===== src/rtl/railway_pkg.sv =====
// Shared types and defaults for the railway crossing blocks.
package railway_pkg;

    typedef enum logic [1:0] {
        StIdle,
        StOccupied,
        StClearing,
        StFault
    } state_e;

    localparam int unsigned DefDebounceCycles = 4;
    localparam int unsigned DefClearHold      = 8;
    localparam int unsigned DefTimeout        = 1000;

    localparam int unsigned CntWidth = 4;
    localparam logic [CntWidth-1:0] CntMax = 4'd15;

    // Width of a counter that runs 0..n-1, never narrower than one bit.
    function automatic int unsigned ctr_width(input int unsigned n);
        return (n < 2) ? 1 : $clog2(n);
    endfunction

endpackage


===== src/rtl/sensor_debounce.sv =====
// Two-flop synchronizer plus stability filter; emits a one-cycle pulse on each accepted rise.
module sensor_debounce
    import railway_pkg::*;
#(
    parameter int unsigned DEBOUNCE_CYCLES = DefDebounceCycles
) (
    input  logic clk,
    input  logic reset,
    input  logic raw_i,
    output logic rise_o
);

    localparam int unsigned W = ctr_width(DEBOUNCE_CYCLES);
    localparam logic [W-1:0] StableMax = W'(DEBOUNCE_CYCLES - 1);

    logic         sync1_q, sync2_q;
    logic         level_q, level_d;
    logic         rise_q, rise_d;
    logic [W-1:0] stab_q, stab_d;

    // Level is accepted on the DEBOUNCE_CYCLES-th consecutive differing sample.
    always_comb begin
        level_d = level_q;
        rise_d  = 1'b0;
        stab_d  = '0;
        if (sync2_q != level_q) begin
            if (stab_q == StableMax) begin
                level_d = sync2_q;
                rise_d  = sync2_q;
            end else begin
                stab_d = stab_q + 1'b1;
            end
        end
    end

    always_ff @(posedge clk) begin
        if (reset) begin
            sync1_q <= 1'b0;
            sync2_q <= 1'b0;
            level_q <= 1'b0;
            rise_q  <= 1'b0;
            stab_q  <= '0;
        end else begin
            sync1_q <= raw_i;
            sync2_q <= sync1_q;
            level_q <= level_d;
            rise_q  <= rise_d;
            stab_q  <= stab_d;
        end
    end

    assign rise_o = rise_q;

endmodule


===== src/rtl/train_approach_detector.sv =====
// Counts trains between an approach and a departure sensor and requests gate closure.
module train_approach_detector
    import railway_pkg::*;
#(
    parameter int unsigned DEBOUNCE_CYCLES = DefDebounceCycles,
    parameter int unsigned CLEAR_HOLD      = DefClearHold,
    parameter int unsigned TIMEOUT         = DefTimeout
) (
    input  logic       clk,
    input  logic       reset,
    input  logic       sens_in,
    input  logic       sens_out,
    output logic       train_req,
    output logic [3:0] train_cnt,
    output logic       fault
);

    localparam int unsigned HW = ctr_width(CLEAR_HOLD);
    localparam int unsigned WW = ctr_width(TIMEOUT);
    localparam logic [HW-1:0] HoldLoad = HW'(CLEAR_HOLD - 1);
    localparam logic [WW-1:0] WdMax    = WW'(TIMEOUT - 1);

    logic arr, dep;

    sensor_debounce #(
        .DEBOUNCE_CYCLES(DEBOUNCE_CYCLES)
    ) u_deb_in (
        .clk   (clk),
        .reset (reset),
        .raw_i (sens_in),
        .rise_o(arr)
    );

    sensor_debounce #(
        .DEBOUNCE_CYCLES(DEBOUNCE_CYCLES)
    ) u_deb_out (
        .clk   (clk),
        .reset (reset),
        .raw_i (sens_out),
        .rise_o(dep)
    );

    state_e              state_q, state_d;
    logic [CntWidth-1:0] cnt_q, cnt_d;
    logic [HW-1:0]       hold_q, hold_d;
    logic [WW-1:0]       wd_q, wd_d;
    logic                req_q, req_d;
    logic                fault_q, fault_d;

    always_comb begin
        state_d = state_q;
        cnt_d   = cnt_q;
        hold_d  = hold_q;
        wd_d    = wd_q;
        unique case (state_q)
            StIdle: begin
                if (arr && !dep) begin
                    state_d = StOccupied;
                    cnt_d   = 4'd1;
                    wd_d    = '0;
                end else if (dep && !arr) begin
                    state_d = StFault;
                end
            end
            StOccupied: begin
                if (arr || dep) begin
                    wd_d = '0;
                end else if (wd_q == WdMax) begin
                    state_d = StFault;
                end else begin
                    wd_d = wd_q + 1'b1;
                end
                if (arr && !dep) begin
                    if (cnt_q == CntMax) begin
                        state_d = StFault;
                    end else begin
                        cnt_d = cnt_q + 4'd1;
                    end
                end else if (dep && !arr) begin
                    if (cnt_q == 4'd1) begin
                        cnt_d   = 4'd0;
                        state_d = StClearing;
                        hold_d  = HoldLoad;
                    end else if (cnt_q != 4'd0) begin
                        cnt_d = cnt_q - 4'd1;
                    end
                end
            end
            StClearing: begin
                // Departures here are trailing wheels of the train that just left.
                if (arr) begin
                    state_d = StOccupied;
                    cnt_d   = 4'd1;
                    wd_d    = '0;
                end else if (hold_q == '0) begin
                    state_d = StIdle;
                end else begin
                    hold_d = hold_q - 1'b1;
                end
            end
            StFault: ;
            default: state_d = StIdle;
        endcase
        req_d   = (state_d != StIdle);
        fault_d = (state_d == StFault);
    end

    always_ff @(posedge clk) begin
        if (reset) begin
            state_q <= StIdle;
            cnt_q   <= '0;
            hold_q  <= '0;
            wd_q    <= '0;
            req_q   <= 1'b0;
            fault_q <= 1'b0;
        end else begin
            state_q <= state_d;
            cnt_q   <= cnt_d;
            hold_q  <= hold_d;
            wd_q    <= wd_d;
            req_q   <= req_d;
            fault_q <= fault_d;
        end
    end

    assign train_req = req_q;
    assign train_cnt = cnt_q;
    assign fault     = fault_q;

endmodule


===== config.mk =====
export PLATFORM = ihp-sg13g2
export DESIGN_NAME = train_approach_detector
export DESIGN_NICKNAME = d
export VERILOG_FILES = /design/src/rtl/railway_pkg.sv /design/src/rtl/sensor_debounce.sv /design/src/rtl/train_approach_detector.sv
export SDC_FILE = /design/constraint.sdc
export NUM_CORES = 1
export LEC_CHECK = 0
export BUFFER_PORTS_ARGS = -buffer_cell sg13g2_buf_2
export CORE_MARGIN = 18
export CORE_UTILIZATION = 40
export CTS_CLUSTER_SIZE = 4
export DETAILED_ROUTE_END_ITERATION = 7
export GPL_TIMING_DRIVEN = 0
export PLACE_DENSITY = 0.69
export SLEW_MARGIN = 20
export SYNTH_ARGS = -nofsm -noshare
export SYNTH_HDL_FRONTEND = slang
export SYNTH_HIERARCHICAL = 1
export SYNTH_SLANG_ARGS = --single-unit

===== constraint.sdc =====
create_clock -name clk -period 1.1 [get_ports clk]
set_input_delay 0 -clock clk [delete_from_list [all_inputs] [get_ports clk]]
set_output_delay 0 -clock clk [all_outputs]
set_load 0.03 [all_outputs]

===== ihp-sg13g2_excerpts/config.mk =====
# Excerpt of ihp-sg13g2/config.mk
# A value set with ?= is a default, which the design's own settings replace.
export DONT_USE_CELLS += \
sg13g2_lgcp_1 \
sg13g2_sighold \
sg13g2_slgcp_1 \
sg13g2_dfrbp_2
export IO_PLACER_V ?= Metal2
export IO_PLACER_H ?= Metal3
export MIN_ROUTING_LAYER    ?= Metal2
export MAX_ROUTING_LAYER    ?= Metal5

===== ihp-sg13g2_excerpts/tech.lef =====
# Excerpt of ihp-sg13g2/lef/sg13g2_tech.lef
LAYER Metal1
  TYPE ROUTING ;
  DIRECTION HORIZONTAL ;
  PITCH 0.42 ;
  WIDTH 0.16 ;
END Metal1
LAYER Metal2
  TYPE ROUTING ;
  DIRECTION VERTICAL ;
  PITCH 0.48 ;
  WIDTH 0.20 ;
END Metal2
LAYER Metal3
  TYPE ROUTING ;
  DIRECTION HORIZONTAL ;
  PITCH 0.42 ;
  WIDTH 0.20 ;
END Metal3
LAYER Metal4
  TYPE ROUTING ;
  DIRECTION VERTICAL ;
  PITCH 0.48 ;
  WIDTH 0.20 ;
END Metal4
LAYER Metal5
  TYPE ROUTING ;
  DIRECTION HORIZONTAL ;
  PITCH 0.42 ;
  WIDTH 0.20 ;
END Metal5
# Excerpt of ihp-sg13g2/lef/sg13g2_stdcell.lef
SITE CoreSite
  CLASS CORE ;
  SIZE 0.48 BY 3.78 ;
END CoreSite

===== ihp-sg13g2_excerpts/setRC.tcl =====
# Excerpt of ihp-sg13g2/setRC.tcl
# Resistance in kohm and capacitance in pF, per um of wire. Final timing uses extracted values instead.
set_layer_rc -layer Metal2 -resistance 2.53519E-03 -capacitance 1.69121E-04
set_layer_rc -layer Metal3 -resistance 1.54329E-03 -capacitance 1.82832E-04
set_layer_rc -layer Metal4 -resistance 6.31424E-04 -capacitance 1.66454E-04
set_layer_rc -layer Metal5 -resistance 6.84051E-04 -capacitance 8.57431E-05
set_wire_rc -signal -resistance 2.07259E-03 -capacitance 1.73072E-04
set_wire_rc -clock -resistance 2.48603E-03 -capacitance 1.44812E-04

===== ihp-sg13g2_excerpts/cells.lib =====
/* An excerpt, not the whole library; the values are those that the flow read. It holds, for a
   selection of cell families, the type with the most instances after synthesis (run 1). Some cells
   of the worst setup path after layout (run 1) are included. Some of that path's arcs have their
   delay table, with only the index points near the path's slews and loads. Further tables are
   examples, with their first few index points only. Other cells, attributes and tables are omitted.
   */
/* ihp-sg13g2/lib/sg13g2_stdcell_typ_1p20V_25C.lib */
library (sg13g2_stdcell_typ_1p20V_25C) {
  delay_model : table_lookup;
  capacitive_load_unit (1,pf);
  leakage_power_unit : "1pW";
  time_unit : "1ns";
  voltage_unit : "1V";
  nom_temperature : 25;
  nom_voltage : 1.2;
  operating_conditions (sg13g2_stdcell_typ_1p20V_25C) {
    process : 1;
    temperature : 25;
    voltage : 1.2;
  }
  lu_table_template (TIMING_DELAY_7x7ds1) {
    variable_1 : input_net_transition;
    variable_2 : total_output_net_capacitance;
  }
  power_lut_template (passive_POWER_7x1ds1) {
    variable_1 : input_transition_time;
  }
  cell (sg13g2_a21oi_1) {
    area : 9.072;
    cell_leakage_power : 114.477;
    pin (Y) {
      direction : "output";
      function : "!((A1*A2)+B1)";
    }
    pin (A1) {
      direction : "input";
      capacitance : 0.00301392;
    }
    pin (A2) {
      direction : "input";
      capacitance : 0.00304949;
    }
    pin (B1) {
      direction : "input";
      capacitance : 0.00287829;
    }
  }
  cell (sg13g2_a21oi_2) {
    area : 14.5152;
    pin (Y) {
      direction : "output";
      function : "!((A1*A2)+B1)";
      timing () {
        related_pin : "A2";
        timing_sense : negative_unate;
        timing_type : combinational;
        cell_rise (TIMING_DELAY_7x7ds1) {
          index_1 ("0.0186, 0.0966");
          index_2 ("0.001, 0.0468");
          values ( \
            "0.0509954, 0.185723", \
            "0.0785486, 0.218856" \
          );
        }
      }
    }
    pin (A1) {
      direction : "input";
      capacitance : 0.00581304;
    }
    pin (A2) {
      direction : "input";
      capacitance : 0.00608028;
    }
    pin (B1) {
      direction : "input";
      capacitance : 0.00564011;
    }
  }
  cell (sg13g2_buf_8) {
    area : 23.5872;
    pin (X) {
      direction : "output";
      function : "A";
      timing () {
        related_pin : "A";
        timing_sense : positive_unate;
        timing_type : combinational;
        cell_rise (TIMING_DELAY_7x7ds1) {
          index_1 ("0.0186, 0.0966");
          index_2 ("0.001, 0.1872, 0.312");
          values ( \
            "0.0558704, 0.128711, 0.172578", \
            "0.0936785, 0.167695, 0.211413" \
          );
        }
        cell_fall (TIMING_DELAY_7x7ds1) {
          index_1 ("0.0186, 0.0966");
          index_2 ("0.001, 0.1872, 0.312");
          values ( \
            "0.0630408, 0.128584, 0.164302", \
            "0.100198, 0.166951, 0.202729" \
          );
        }
      }
    }
    pin (A) {
      direction : "input";
      capacitance : 0.00856578;
    }
  }
  cell (sg13g2_dfrbpq_1) {
    area : 48.9888;
    cell_leakage_power : 510.516;
    pin (Q) {
      direction : "output";
      function : "IQ";
    }
    pin (CLK) {
      direction : "input";
      capacitance : 0.00276968;
      internal_power () {
        rise_power (passive_POWER_7x1ds1) {
          index_1 ("0.0186, 0.0966");
          values ( \
            "0.0110468, 0.0106605" \
          );
        }
      }
    }
    pin (D) {
      direction : "input";
      capacitance : 0.00141962;
    }
    pin (RESET_B) {
      direction : "input";
      capacitance : 0.00508666;
    }
    ff (IQ,IQN) {
      clear : "RESET_B'";
      clocked_on : "CLK";
      next_state : "D";
    }
  }
  cell (sg13g2_dfrbpq_2) {
    area : 50.8032;
    pin (Q) {
      direction : "output";
      function : "IQ";
      timing () {
        related_pin : "CLK";
        timing_sense : non_unate;
        timing_type : rising_edge;
        cell_fall (TIMING_DELAY_7x7ds1) {
          index_1 ("0.0186, 0.0966");
          index_2 ("0.001, 0.0468");
          values ( \
            "0.166796, 0.229169", \
            "0.204373, 0.266674" \
          );
        }
      }
    }
    pin (CLK) {
      direction : "input";
      capacitance : 0.00277906;
    }
    pin (D) {
      direction : "input";
      capacitance : 0.00142328;
    }
    pin (RESET_B) {
      direction : "input";
      capacitance : 0.00513072;
    }
    ff (IQ,IQN) {
      clear : "RESET_B'";
      clocked_on : "CLK";
      next_state : "D";
    }
  }
  cell (sg13g2_nand2_1) {
    area : 7.2576;
    cell_leakage_power : 81.2456;
    pin (Y) {
      direction : "output";
      function : "!(A*B)";
    }
    pin (A) {
      direction : "input";
      capacitance : 0.00288593;
    }
    pin (B) {
      direction : "input";
      capacitance : 0.00297812;
    }
  }
  cell (sg13g2_nand3_1) {
    area : 9.072;
    pin (Y) {
      direction : "output";
      function : "!(A*B*C)";
      timing () {
        related_pin : "A";
        timing_sense : negative_unate;
        timing_type : combinational;
        cell_fall (TIMING_DELAY_7x7ds1) {
          index_1 ("0.0186, 0.0966");
          index_2 ("0.001, 0.0234");
          values ( \
            "0.0439296, 0.180243", \
            "0.0694206, 0.217081" \
          );
        }
      }
    }
    pin (A) {
      direction : "input";
      capacitance : 0.00287977;
    }
    pin (B) {
      direction : "input";
      capacitance : 0.00300949;
    }
    pin (C) {
      direction : "input";
      capacitance : 0.00297917;
    }
  }
  cell (sg13g2_nor2_1) {
    area : 7.2576;
    cell_leakage_power : 82.9235;
    pin (Y) {
      direction : "output";
      function : "!(A+B)";
    }
    pin (A) {
      direction : "input";
      capacitance : 0.00304068;
    }
    pin (B) {
      direction : "input";
      capacitance : 0.00291906;
    }
  }
  cell (sg13g2_o21ai_1) {
    area : 9.072;
    cell_leakage_power : 126.64;
    pin (Y) {
      direction : "output";
      function : "!((A1+A2)*B1)";
      timing () {
        related_pin : "A2";
        timing_sense : negative_unate;
        timing_type : combinational;
        cell_rise (TIMING_DELAY_7x7ds1) {
          index_1 ("0.0186, 0.0966, 0.174");
          index_2 ("0.001, 0.0234");
          values ( \
            "0.0584838, 0.216364", \
            "0.0878974, 0.251992", \
            "0.108542, 0.286795" \
          );
        }
      }
    }
    pin (A1) {
      direction : "input";
      capacitance : 0.00337155;
    }
    pin (A2) {
      direction : "input";
      capacitance : 0.0033406;
    }
    pin (B1) {
      direction : "input";
      capacitance : 0.00320963;
    }
  }
  cell (sg13g2_or3_1) {
    area : 12.7008;
    pin (X) {
      direction : "output";
      function : "(A+B+C)";
      timing () {
        related_pin : "C";
        timing_sense : positive_unate;
        timing_type : combinational;
        cell_fall (TIMING_DELAY_7x7ds1) {
          index_1 ("0.0186, 0.0966");
          index_2 ("0.001, 0.0234");
          values ( \
            "0.11264, 0.18736", \
            "0.141305, 0.216676" \
          );
        }
      }
    }
    pin (A) {
      direction : "input";
      capacitance : 0.00259423;
    }
    pin (B) {
      direction : "input";
      capacitance : 0.00252763;
    }
    pin (C) {
      direction : "input";
      capacitance : 0.00240308;
    }
  }
}

# Yosys cells after proc, flatten, opt, wreduce, memory -nomap -nowiden
# Index checks and enable logic that the tools add are counted.
[op_classes]
n_eq_ne = 21
mux = 30
reduce_logical = 20
n_addsub = 6
n_bitwise = 4
[op_table]
columns = ["operator", "count"]
rows = [
  ["2-to-1 mux 10 bit", 4],
  ["one-hot mux 10 bit (3 select lines)", 1],
  ["2-to-1 mux 4 bit", 7],
  ["2-to-1 mux 2 bit", 10],
  ["2-to-1 mux 3 bit", 5],
  ["!= test 2 bit, second input constant", 6],
  ["one-hot mux 4 bit (3 select lines)", 1],
  ["AND reduction 6 bit", 2],
  ["OR reduction 3 bit", 4],
  ["adder 10 x 1 -> 10 bit, second input constant", 1],
  ["== test 10 bit, second input constant", 1],
  ["!= test 3 bit, second input constant", 3],
  ["== test 2 bit, second input constant", 4],
  ["one-hot mux 2 bit (3 select lines)", 1],
  ["one-hot mux 3 bit (2 select lines)", 1],
  ["adder 2 x 1 -> 2 bit, second input constant", 2],
  ["adder 4 x 1 -> 4 bit, second input constant", 1],
  ["== test 4 x 1 -> 1 bit, second input constant", 1],
  ["== test 4 bit, second input constant", 1],
  ["!= test 4 bit, second input constant", 1],
  ["NOT 1 bit", 4],
  ["AND reduction 2 bit", 2],
  ["AND reduction 4 bit", 1],
  ["nonzero test 2 bit", 2],
  ["12 further kinds", 15],
]
[totals]
reg_bits = 33
inputBits = 4
out_inout_bits = 6
elab_cells = 97

# Longest topological paths before layout
# Gate-level depths: netlist (run 1).
[logic_depth]
ltp_word = 8
ltp_mapped = 7
depth_no_buf = 5

# Hierarchy
# Netlist (run 1), hierarchy kept.
[by_module_without_submodules]
columns = ["mod", "cells_each", "n_inst", "seq_area_each_um2", "area_each_um2"]
rows = [
  ["train_approach_detector", 159, 1, 1028.8, 2449.4],
  ["sensor_debounce", 19, 2, 293.9, 415.5],
]

# Worst setup path after synthesis (run 1)
# OpenSTA, ideal clock, no wires.
[synth_timing]
path_kind = "reg2reg"
start = "reg cnt_q[0], in the netlist train_cnt[0]"
end = "reg cnt_q[0], in the netlist train_cnt[0]"
setup_time_ns = 0.122
slack_ns = -0.062
required_time_ns = 0.978
arrival_ns = 1.041
path_stages_with_launch = 8
path_cell_list = "dfrbpq_1 > buf_8 > nor4_2 > nor3_1 > a221oi_1 > buf_2 > mux2_1 > nor2b_2"
[synth_via]
elab_chain_cells = 6
elab_cells_between_ends = 14
classes_between = "add/sub: 2; eq/ne: 4; mux: 6; reduce/logical: 2"
[synth_lines]
columns = ["element", "line", "rtl"]
rows = [
  ["start: declaration", "train_approach_detector.sv:44", "logic [CntWidth-1:0] cnt_q, cnt_d;"],
  ["start signal: assignment", "train_approach_detector.sv:118", "cnt_q <= cnt_d;"],
  ["subtractor 4 x 1 -> 4 bit", "train_approach_detector.sv:85", "cnt_d = cnt_q - 4'd1;"],
  ["2-to-1 mux 4 bit", "train_approach_detector.sv:84", "end else if (cnt_q != 4'd0) begin"],
  ["2-to-1 mux 4 bit", "train_approach_detector.sv:80", "if (cnt_q == 4'd1) begin"],
  ["2-to-1 mux 4 bit", "train_approach_detector.sv:79", "end else if (dep && !arr) begin"],
  ["2-to-1 mux 4 bit", "train_approach_detector.sv:73", "if (arr && !dep) begin"],
  ["one-hot mux 4 bit (3 select lines)", "train_approach_detector.sv:55", "unique case (state_q)"],
]
# Parallel ways exist; a longest one is shown, timed or not. The select of a mux whose other input is x is not followed.
# A chain may end at the register's enable or synchronous reset.

# Worst setup path in the final report (run 1)
[layout_timing]
start = "reg state_q[0]"
end = "reg wd_q[2]"
[layout_via]
elab_chain_cells = 3
elab_cells_between_ends = 9
classes_between = "eq/ne: 5; mux: 1; reduce/logical: 3"
[layout_lines]
columns = ["element", "line", "rtl"]
rows = [
  ["start: declaration", "train_approach_detector.sv:43", "state_e state_q, state_d;"],
  ["start signal: assignment", "train_approach_detector.sv:110", "state_q <= StIdle;"],
  ["start signal: assignment", "train_approach_detector.sv:117", "state_q <= state_d;"],
  ["== test 2 x 1 -> 1 bit, or another cell as far along", "train_approach_detector.sv:55", ""],
  ["!= test 3 bit (no line), or another cell as far along", "n/a", ""],
  ["AND reduction 4 bit (no line)", "n/a", ""],
  ["end signal: assignment", "train_approach_detector.sv:120", "wd_q <= wd_d;"],
  ["end: declaration", "train_approach_detector.sv:46", "logic [WW-1:0] wd_q, wd_d;"],
]
# Parallel ways exist; a longest one is shown, timed or not.

# Cells and area after synthesis (run 1), for the excerpt's cell types
[synth_cells_by_type]
columns = ["cell", "count", "total_area_um2"]
rows = [
  ["dfrbpq_1", 33, 1616.6],
  ["nor2_1", 18, 130.6],
  ["o21ai_1", 16, 145.2],
  ["a21oi_1", 14, 127.0],
  ["nand2_1", 14, 101.6],
  ["nand3_1", 8, 72.6],
  ["or3_1", 6, 76.2],
  ["buf_8", 3, 70.8],
  ["types not in the excerpt (24)", 85, 939.8],
  ["all cells", 197, 3280.4],
]

# Cell delays on the worst setup path of the routed design (run 1)
# Extracted parasitics: loads include the wires, and delays are computed at the effective capacitance, not at the whole load.
[layout_path_start]
path_kind = "reg2reg"
launch_clk_at_ns = 0.2222
[layout_path_arcs]
columns = ["cell", "arc", "edges", "input_wire_delay_ns", "input_transition_ns", "fanout", "load_cap_pF", "arc_delay_ns", "t_out_ns"]
rows = [
  ["dfrbpq_2", "CLK->Q", "rise->fall", 0.0000, 0.0376, 2, 0.0136, 0.1930, 0.4152],
  ["buf_8", "A->X", "fall->fall", 0.0003, 0.0340, 8, 0.0356, 0.0824, 0.4978],
  ["nand2b_2", "A_N->Y", "fall->fall", 0.0006, 0.0284, 2, 0.0084, 0.1057, 0.6042],
  ["o21ai_1", "A2->Y", "fall->rise", 0.0000, 0.0396, 1, 0.0058, 0.1005, 0.7048],
  ["buf_4", "A->X", "rise->rise", 0.0001, 0.0929, 2, 0.0153, 0.1224, 0.8272],
  ["buf_8", "A->X", "rise->rise", 0.0002, 0.0348, 8, 0.0382, 0.0781, 0.9055],
  ["nand3_1", "A->Y", "rise->fall", 0.0003, 0.0319, 2, 0.0070, 0.0853, 0.9910],
  ["or3_1", "C->X", "fall->fall", 0.0000, 0.0833, 1, 0.0065, 0.1550, 1.1460],
  ["a21oi_2", "A2->Y", "fall->rise", 0.0000, 0.0436, 1, 0.0018, 0.0622, 1.2083],
]
[layout_capture]
arrival_ns = 1.2083
required_time_ns = 1.2061
slack_ns = -0.0022

==> impl_metrics.yaml, run 1 <==
status:
  status: "finished with violations"
  failed_checks: "negative setup slack"
timing:
  rsz0062_at_grt: "true"
  slew_headroom_pct: 89.81
  finalMaxSlewViolations: 0
  worst_slack_ns: -0.002190
  drv_fanout: 0
  max_freq_mhz: 907.3
  setup-tns-final_ns: -0.002190
  clock-skew-final_ns: 0.003445
  worst_slew_pin_slew_ns: 0.2555
  min_period_over_period_pct: 100.2
  timing.final.crit_period_ns: 1.102
  setup_violations: 1
  finalHoldViolations: 0
clock_tree:
  cts.sinks: 33
  cts-root-buf: "buf_4"
  cts-buffers-inserted: 9
  h-tree-depth: 3
  cts_tree: "built"
  path_clk_slew_ns: 0.04
  clk_path_buf_depth: 2
  insertion_delay_ns: 0.23
floorplanning:
  ios: 10
  die_area_um2: 16020
  initial_core_util_pct: 41.81
  well_tap_count: 0
  die_x_um: 126.6
  floorplan.die.height_um: 126.6
  coreArea_um2: 7845
  num_rows: 23
placement:
  port_buffers: 9
  place_area_um2: 3658
  gp_congestion: 0.4550
  dp_hpwl_um: 3396
  dp.cells: 245
synthesis:
  synth_area_leaders: "dfrbpq_1 (49%), o21ai_1 (4.4%), nor2_1 (4.0%), a21oi_1 (3.9%), nor2b_1 (3.3%)"
  synth_area_leader_cell: "dfrbpq_1"
  yosys_most_used_dff: "dfrbpq_1"
  synthesis.instances: 197
  ys_types: 32
  synth-simple-area-share_pct: 27.82
  synthMuxAreaShare_pct: 1.106
  synth_common_cells: "dfrbpq_1 (33), nor2_1 (18), o21ai_1 (16)"
  synth_compound_area_share_pct: 10.62
  synth-seq-cells: 33
  post-synth-top-count-cell: "dfrbpq_1"
  yosysWarnings: 5
  synth_comb_area_leader: "simple AND/OR/NAND/NOR gates"
  synth-xor-area-share_pct: 5.310
  ys_seq_area_share_pct: 49.28
  syn_area_per_cell_um2: 16.65
  yosysTopAreaCellShare_pct: 49.28
  synth.cell_area_um2: 3280
layout:
  nets: 276
  final_cells: 277
  layout-area-overhead-vs-synth_pct: 22.95
  multi_input_area_um2: 1511
  antenna_cells: 0
  final_area_um2: 4033
  drive_gt1_share_pct: 19.49
  seqCellArea_um2: 1633
  fill_cells: 461
  fin_util_pct: 51.41
routing:
  dr_wl_metal3_um: 2058
  metal4_length_um: 243
  dr.max_layer_used: "Metal4"
  viasPerCell: 5.560
  wl_metal2_um: 2801
  drt-initial-drc-count: 124
  wl_um: 5104
  wl_per_cell_um: 18.43
  first_pass_iters: 4
  vias: 1540
  drc_errors: 0
  antenna_left: 0
pwr:
  p_leak_nw: 254.1
  clkPwrFrac_pct: 26.9
  p_per_area_nw_per_um2: 569.5
  p_int_w: 0.001965
  switching_share_pct: 14.43
  seq_power_share_pct: 71.1
  power_frac_comb_pct: 2.0
  p_switching_w: 0.0003315
  max-vdd-ir-drop_v: 0.003652
grt:
  grt_overflow: 0
  grt_pass1_vias: 1494
  grt_start_max_net_pins: 9
  track_usage_pct: 4.708
  grt_pass1_wl_um: 8272
  antenna_found_initial: 0
worst_setup_path:
  worstPathArrival_ns: 1.21
  cp-end-kind: "flop"
  rrSetupSlack_ns: -0.002
  path_max_fanout: 8
  critical_path_class: "reg2reg"
  critical_path.startpoint_type: "flop"
  required_ns: 1.21
job:
  drv_cap: 0
min_path:
  min_path_type: "in2reg"
layout by cell type (no fill, tap or decap), types with 6 or more instances in the layout:
cell type / count
tiehi: 33
dfrbpq_1: 24
buf_1: 20
nor2_1: 17
o21ai_1: 16
inv_1: 14
buf_2: 14
a21oi_1: 13
buf_4: 12
nand2_1: 12
nor2b_1: 11
dfrbpq_2: 9
nand3_1: 8
nand3b_1: 7
or3_1: 6
xnor2_1: 6
nor3_1: 6
xor2_1: 6
metrics by stage:
step	setup slack [ns]	total power (W)	hold WS [ns]
floorplan	-0.01523	0.001675	0.05272
global placement	-0.06044	0.001686	0.1530
detailed placement	-0.3131	0.001690	0.1540
CTS	-0.01499	0.002323	0.03403
global route	-0.09846	0.002390	0.04297
finish	-0.002190	0.002297	0.04898
power by group through the flow:
| stage | combinational, W | clock (W) | sequential [W] |
|---|---|---|---|
| 6_report | 0.0000460 | 0.000617 | 0.00163 |
| 4_1_cts | 0.0000437 | 0.000647 | 0.00163 |
| 3_3_place_gp | 0.0000342 | 0 | 0.00165 |
| 5_1_grt | 0.0000533 | 0.000705 | 0.00163 |
| 3_5_place_dp | 0.0000387 | 0 | 0.00165 |
| 2_1_floorplan | 0.0000238 | 0 | 0.00165 |
metal layers:
layer	GRT usage, %	up-vias
Metal2	12.47	671
Metal5	0	-
Metal1	-	820
Metal4	0.08969	0
Metal3	6.979	49
cells by family after synthesis:
kind of cell           after synthesis
AND/OR/NAND/NOR                     95
buffers and inverters               16
AO/OA/AOI/OAI                       36
multiplexers                         2
XOR/XNOR                            12
flip-flops                          33
other                                3
registers in the layout, indices dropped and copies added, names as in the netlist, 2 cells and up:
signal / flops
hold_q: 3
wd_q: 10
state_q: 2
u_deb_out/stab_q: 2
u_deb_in/stab_q: 2
train_cnt: 4
worst max-delay path: stages, from the launching register on:
cell and delay, ns:
dfrbpq_2 0.19, buf_8 0.08, nand2b_2 0.11, o21ai_1 0.10, buf_4 0.12, buf_8 0.08
nand3_1 0.09, or3_1 0.15, a21oi_2 0.06
path summary, 6_finish.rpt:
path / to / cells past startpoint / start
min: u_deb_out/level_q / 3 / reset
min reg2reg: u_deb_in/sync2_q / 1 / u_deb_in/sync1_q
max reg2reg: wd_q[2] / 8 / state_q[0]
max: wd_q[2] / 8 / state_q[0]
layout make-up:
| cell class | instances | share of cell area (%) |
|---|---|---|
| sequential | 33 | 40.49 |
| multi-input combinational | 145 | 37.47 |
| timing repair buffer | 38 | 9.672 |
| tie | 33 | 5.938 |
| clock buffer | 9 | 3.239 |
| buffer | 5 | 1.305 |
| clock inverter | 7 | 0.9447 |
| inverter | 7 | 0.9447 |
what timing repair did:
item,CTS,global route
gates cloned,0,0
endpoints found under the setup margin,20,18
resized for setup,20,18
hold endpoints to repair,2,0
pin swaps,11,12
setup buffers,11,8
hold buffers,2,0
(Power assumes the default switching activity.)
==> run 2: changes to the inputs <==
--- a/config.mk
+++ b/config.mk
@@ -5,6 +5,7 @@
 export SDC_FILE = /design/constraint.sdc
 export NUM_CORES = 1
 export LEC_CHECK = 0
+export ABC_AREA = 1
 export BUFFER_PORTS_ARGS = -buffer_cell sg13g2_buf_2
 export CORE_MARGIN = 18
 export CORE_UTILIZATION = 40
==> impl_metrics.yaml, run 2 <==
layout:
  regMostFlops: "wd_q"
  antenna_cells: 0
  seqCellArea_um2: 1631
  multi_input_area_um2: 1370
  layout_commonest_cell: "nand2_1"
  final_cells: 305
  layout-area-overhead-vs-synth_pct: 25.39
  fin_util_pct: 51.47
  largest_reg_flops: 10
  drive_gt1_share_pct: 19.02
  final_area_um2: 3952
  fill_cells: 469
  nets: 304
  layout_common_cells: "nand2_1 (34), inv_1 (33), tiehi (33)"
synthesis:
  ys_types: 22
  post-synth-top-count-cell: "nand2_1"
  yosysWarnings: 5
  synth.cell_area_um2: 3152
  yosysTopAreaCellShare_pct: 51.30
  synthesis.instances: 220
  syn_area_per_cell_um2: 14.33
  yosys_most_used_dff: "dfrbpq_1"
  ys_seq_area_share_pct: 51.30
  synth_common_cells: "nand2_1 (44), dfrbpq_1 (33), inv_1 (27)"
  synth_area_leader_cell: "dfrbpq_1"
  synth-seq-cells: 33
  synth_area_leaders: "dfrbpq_1 (51%), nand2_1 (10%), nor2_1 (5.8%), nand3_1 (4.9%), inv_1 (4.7%)"
pwr:
  p_per_area_nw_per_um2: 580.2
  p_leak_nw: 243.2
  max-vdd-ir-drop_v: 0.004840
routing:
  drc_errors: 0
  wl_um: 4570
  wl_metal2_um: 2522
  first_pass_iters: 4
  wl_per_cell_um: 14.98
  antenna_left: 0
  drt-initial-drc-count: 76
  metal4_length_um: 113
  viasPerCell: 4.715
  dr.max_layer_used: "Metal4"
  dr_wl_metal3_um: 1934
  vias: 1438
clock_tree:
  path_clk_slew_ns: 0.04
  clk_path_buf_depth: 2
  h-tree-depth: 3
  cts-buffers-inserted: 9
  insertion_delay_ns: 0.22
  cts.sinks: 33
  cts-root-buf: "buf_4"
  cts_tree: "built"
worst_setup_path:
  slowest_delay_ns: 0.20
  path_cells: "inv_2 > nor2_2 > nand2_2 > nand3_1 > nand2_2 > buf_8 > nor2_2 > nand2b_2 > xnor2_1 > nor2_1"
  cp-end-kind: "flop"
  critPathBufInv: 2
  worstPathArrival_ns: 1.20
  path_max_fanout: 7
  critical_path_class: "reg2reg"
  cp_num_cells: 10
  required_ns: 1.21
  reg2reg_depth: 10
  path_delay_family: "simple AND/OR/NAND/NOR gates"
  critical_path.startpoint_type: "flop"
  slowest_stage: "dfrbpq_2"
placement:
  dp_hpwl_um: 3047
  port_buffers: 9
  gp_congestion: 0.4642
  dp.cells: 262
  place_area_um2: 3473
timing:
  setup_violations: 0
  worst_slew_pin_slew_ns: 0.1823
  drv_fanout: 0
  min_period_over_period_pct: 99.83
  timing.final.crit_period_ns: 1.098
  clock-skew-final_ns: 0.002921
  holdWs_ns: 0.2617
  rsz0062_at_grt: "true"
  slew_headroom_pct: 92.73
  finalHoldViolations: 0
  max_freq_mhz: 910.6
  finalMaxSlewViolations: 0
floorplanning:
  floorplan.die.height_um: 124.8
  initial_core_util_pct: 41.04
  die_x_um: 124.8
  ios: 10
  num_rows: 23
  die_area_um2: 15570
  coreArea_um2: 7679
  well_tap_count: 0
grt:
  grt_pass1_wl_um: 7380
  grt_start_max_net_pins: 9
  antenna_found_initial: 0
  track_usage_pct: 4.352
  grt_overflow: 0
  grt_pass1_vias: 1388
min_path:
  min_path_type: "reg2reg"
  hold_depth: 1
job:
  drv_cap: 0
status:
  status: "complete, no violations"
==> run 2: changes by cell type after synthesis, moves of 5 or more <==
cell	before	now
inv_1	7	27
nand2_1	14	44
nand3_1	8	17
nand3b_1	7	0
nor2_1	18	25
nor2_2	0	5
o21ai_1	16	8
or3_1	6	0
==> run 2: repair_timing <==
action | in CTS | in global routing
resized for setup | 10 | 21
setup buffers | 7 | 18
pin swaps | 6 | 11
setup endpoints to repair | 15 | 20
hold buffers | 3 | 0
endpoints found under the hold margin | 4 | 0
==> run 2: final timing paths <==
| kind | start | to | slack [ns] |
|---|---|---|---|
| worst max-delay path | state_q[1] | wd_q[9] | 0.002 |
| worst min-delay path | u_deb_out/sync1_q | u_deb_out/sync2_q | 0.26 |
| worst max register to register | state_q[1] | wd_q[9] | 0.002 |
| worst min register to register | u_deb_out/sync1_q | u_deb_out/sync2_q | 0.26 |
==> run 2: metal layers <==
| metal | up-vias | GRT usage, % |
|---|---|---|
| Metal1 | 848 | - |
| Metal2 | 567 | 10.71 |
| Metal3 | 23 | 7.042 |
| Metal4 | 0 | 0.1214 |
| Metal5 | - | 0 |
==> run 2: cell families (layout without fill, tap and decap cells) <==
group	after synthesis	after routing	synth area share, %
compound gates	20	20	5.757
xor+xnor	6	6	2.763
buf+inv	32	87	6.448
flops	33	33	51.30
other cells	3	33	0.6908
simple gates	126	126	33.05
==> run 2: layout make-up <==
class | count | share of cell area, %
Clock inverter | 7 | 0.9642
Sequential cell | 33 | 41.28
Clock buffer | 9 | 3.306
Tie cell | 33 | 6.061
Timing Repair Buffer | 40 | 9.137
Inverter | 31 | 4.591
Multi-Input combinational cell | 152 | 34.66
==> run 2: where the power goes <==
| group | switching (W) | internal [W] |
|---|---|---|
| logic | 0.0000309 | 0.0000203 |
| registers | 0.00000327 | 0.00163 |
| clock network | 0.000289 | 0.000318 |
| total | 0.000323 | 0.00197 |
==> run 2: metrics by stage <==
step           setup TNS (ns)  worst slack, ns  total power, W
3_5_place_dp           -1.497          -0.1985        0.001692
3_3_place_gp           -1.101          -0.1409        0.001689
6_report                    0         0.001866        0.002293
4_1_cts             -0.003774        -0.003774        0.002314
2_1_floorplan               0          0.01491        0.001677
5_1_grt               -0.5990         -0.07762        0.002382
==> run 2: worst register-to-register path: stages (launching register included) <==
cell and delay [ns]:
dfrbpq_2 0.20, inv_2 0.05, nor2_2 0.09, nand2_2 0.08, nand3_1 0.10, nand2_2 0.09
buf_8 0.10, nor2_2 0.08, nand2b_2 0.06, xnor2_1 0.10, nor2_1 0.05
==> run 3: changes to the inputs <==
--- a/config.mk
+++ b/config.mk
@@ -13,6 +13,7 @@
 export DETAILED_ROUTE_END_ITERATION = 7
 export GPL_TIMING_DRIVEN = 0
 export PLACE_DENSITY = 0.69
+export RECOVER_POWER = 25
 export SLEW_MARGIN = 20
 export SYNTH_ARGS = -nofsm -noshare
 export SYNTH_HDL_FRONTEND = slang
==> impl_metrics.yaml, run 3 (same netlist as run 2, synthesis figures left out) <==
status:
  status: "complete, no violations"
timing:
  clock-skew-final_ns: 0.002912
  worst_slew_pin_slew_ns: 0.1821
  slew_headroom_pct: 92.74
  setup_violations: 0
  drv_fanout: 0
  holdWs_ns: 0.2617
  worst_slack_ns: 0.002591
  finalHoldViolations: 0
  max_freq_mhz: 911.2
  finalMaxSlewViolations: 0
  rsz0062_at_grt: "true"
  min_period_over_period_pct: 99.76
  timing.final.crit_period_ns: 1.097
worst_setup_path:
  critical_path_class: "reg2reg"
  critical_path.startpoint_type: "flop"
  reg2reg_depth: 10
  slowest_stage: "dfrbpq_2"
  path_max_fanout: 7
  r2r_start: "state_q[1]"
  slowest_delay_ns: 0.20
  critPathLaunch: "state_q[1]"
  worstPathArrival_ns: 1.20
  critPathCapture: "wd_q[9]"
  required_ns: 1.20
  cp-end-kind: "flop"
  reg2reg_to: "wd_q[9]"
  rrSetupSlack_ns: 0.003
  path_cells: "inv_2 > nor2_2 > nand2_2 > nand3_1 > nand2_2 > buf_8 > nor2_2 > nand2b_2 > xnor2_1 > nor2_1"
routing:
  drt-initial-drc-count: 77
  antenna_left: 0
  drc_errors: 0
  wl_um: 4564
  first_pass_iters: 4
  wl_per_cell_um: 14.96
  vias: 1434
  viasPerCell: 4.702
pwr:
  p_per_area_nw_per_um2: 581.1
  p_leak_nw: 242.9
  max-vdd-ir-drop_v: 0.004832
  total_power_w: 0.002292
floorplanning:
  initial_core_util_pct: 41.04
  well_tap_count: 0
  coreArea_um2: 7679
  die_x_um: 124.8
  num_rows: 23
  die_area_um2: 15570
  ios: 10
  floorplan.die.height_um: 124.8
clock_tree:
  cts_tree: "built"
  insertion_delay_ns: 0.22
  clk_path_buf_depth: 2
  cts.sinks: 33
  cts-buffers-inserted: 9
  cts-root-buf: "buf_4"
  h-tree-depth: 3
  path_clk_slew_ns: 0.04
layout:
  layout_common_cells: "nand2_1 (34), inv_1 (33), tiehi (33)"
  fill_cells: 472
  layout-area-overhead-vs-synth_pct: 25.16
  drive_gt1_share_pct: 17.70
  layout_commonest_cell: "nand2_1"
  regMostFlops: "wd_q"
  nets: 304
  seqCellArea_um2: 1631
  multi_input_area_um2: 1370
  fin_util_pct: 51.37
  largest_reg_flops: 10
  antenna_cells: 0
placement:
  gp_congestion: 0.4642
  port_buffers: 9
  dp_hpwl_um: 3047
  post-place-ws_ns: -0.1985
grt:
  grt_pass1_wl_um: 7380
  grt_pass1_vias: 1388
  track_usage_pct: 4.352
  grt_overflow: 0
  antenna_found_initial: 0
  grt_start_max_net_pins: 9
job:
  drv_cap: 0
min_path:
  min_path_type: "reg2reg"
-- run 3: cell count changes in the layout (fill, tap and decap cells not counted) --
cell	before	now
buf_2	11	7
buf_1	24	28
-- run 3: metrics by stage --
stage | setup TNS, ns | instance area, um2 | instances
floorplan | 0 | 3369 | 250
global placement | -1.101 | 3451 | 259
detailed placement | -1.497 | 3473 | 262
CTS | -0.003774 | 3778 | 288
global route | -0.5989 | 3945 | 305
finish | 0 | 3945 | 305
-- run 3: layer usage --
metal   global-route usage, %  vias up  part of all wire [%]  wire length [um]
Metal1                      -      847                     -                 -
Metal2                  10.71      569                    56              2553
Metal3                  7.042       18                    42              1917
Metal4                 0.1214        0                   2.0                93
Metal5                      0        -                     0                 0
-- run 3: cell type report --
class	count	share of cell area, %
repair buffers	40	8.970
clock inverters	7	0.9660
tie cells	33	6.072
clock buffers	9	3.312
flip-flops and latches	33	41.35
inverters	31	4.600
multi-input cells	152	34.73
-- run 3: timing repair --
item                                    in CTS  in global routing
endpoints found under the setup margin      15                 20
hold buffers                                 3                  0
setup buffers                                7                 18
pin swaps                                    6                 11
endpoints found under the hold margin        4                  0
resized for setup                           10                 21
-- run 3: critical path, delay by kind of cell, from the launching register on --
family / cells / cell delay [ns]
and+or+nand+nor: 7 / 0.54
DFF: 1 / 0.20
buffers and inverters: 2 / 0.15
xor gates and xnor gates: 1 / 0.10
-- run 3: worst min-delay path by stage --
stage	startpoint	to	slack, ns	cells past startpoint
2_1_floorplan	reset	hold_q[0]	0.05	1
3_3_place_gp	sens_in	u_deb_in/sync1_q	0.15	2
3_5_place_dp	reset	train_req	0.15	2
4_1_cts	u_deb_out/sync1_q	u_deb_out/sync2_q	0.26	1
5_1_grt	u_deb_out/sync1_q	u_deb_out/sync2_q	0.27	1
6_report	u_deb_out/sync1_q	u_deb_out/sync2_q	0.26	1
-- run 3: where the power goes --
part           internal [W]  switching, W
registers           0.00163    0.00000327
clock network      0.000318      0.000289
logic             0.0000203     0.0000310
total               0.00197      0.000323
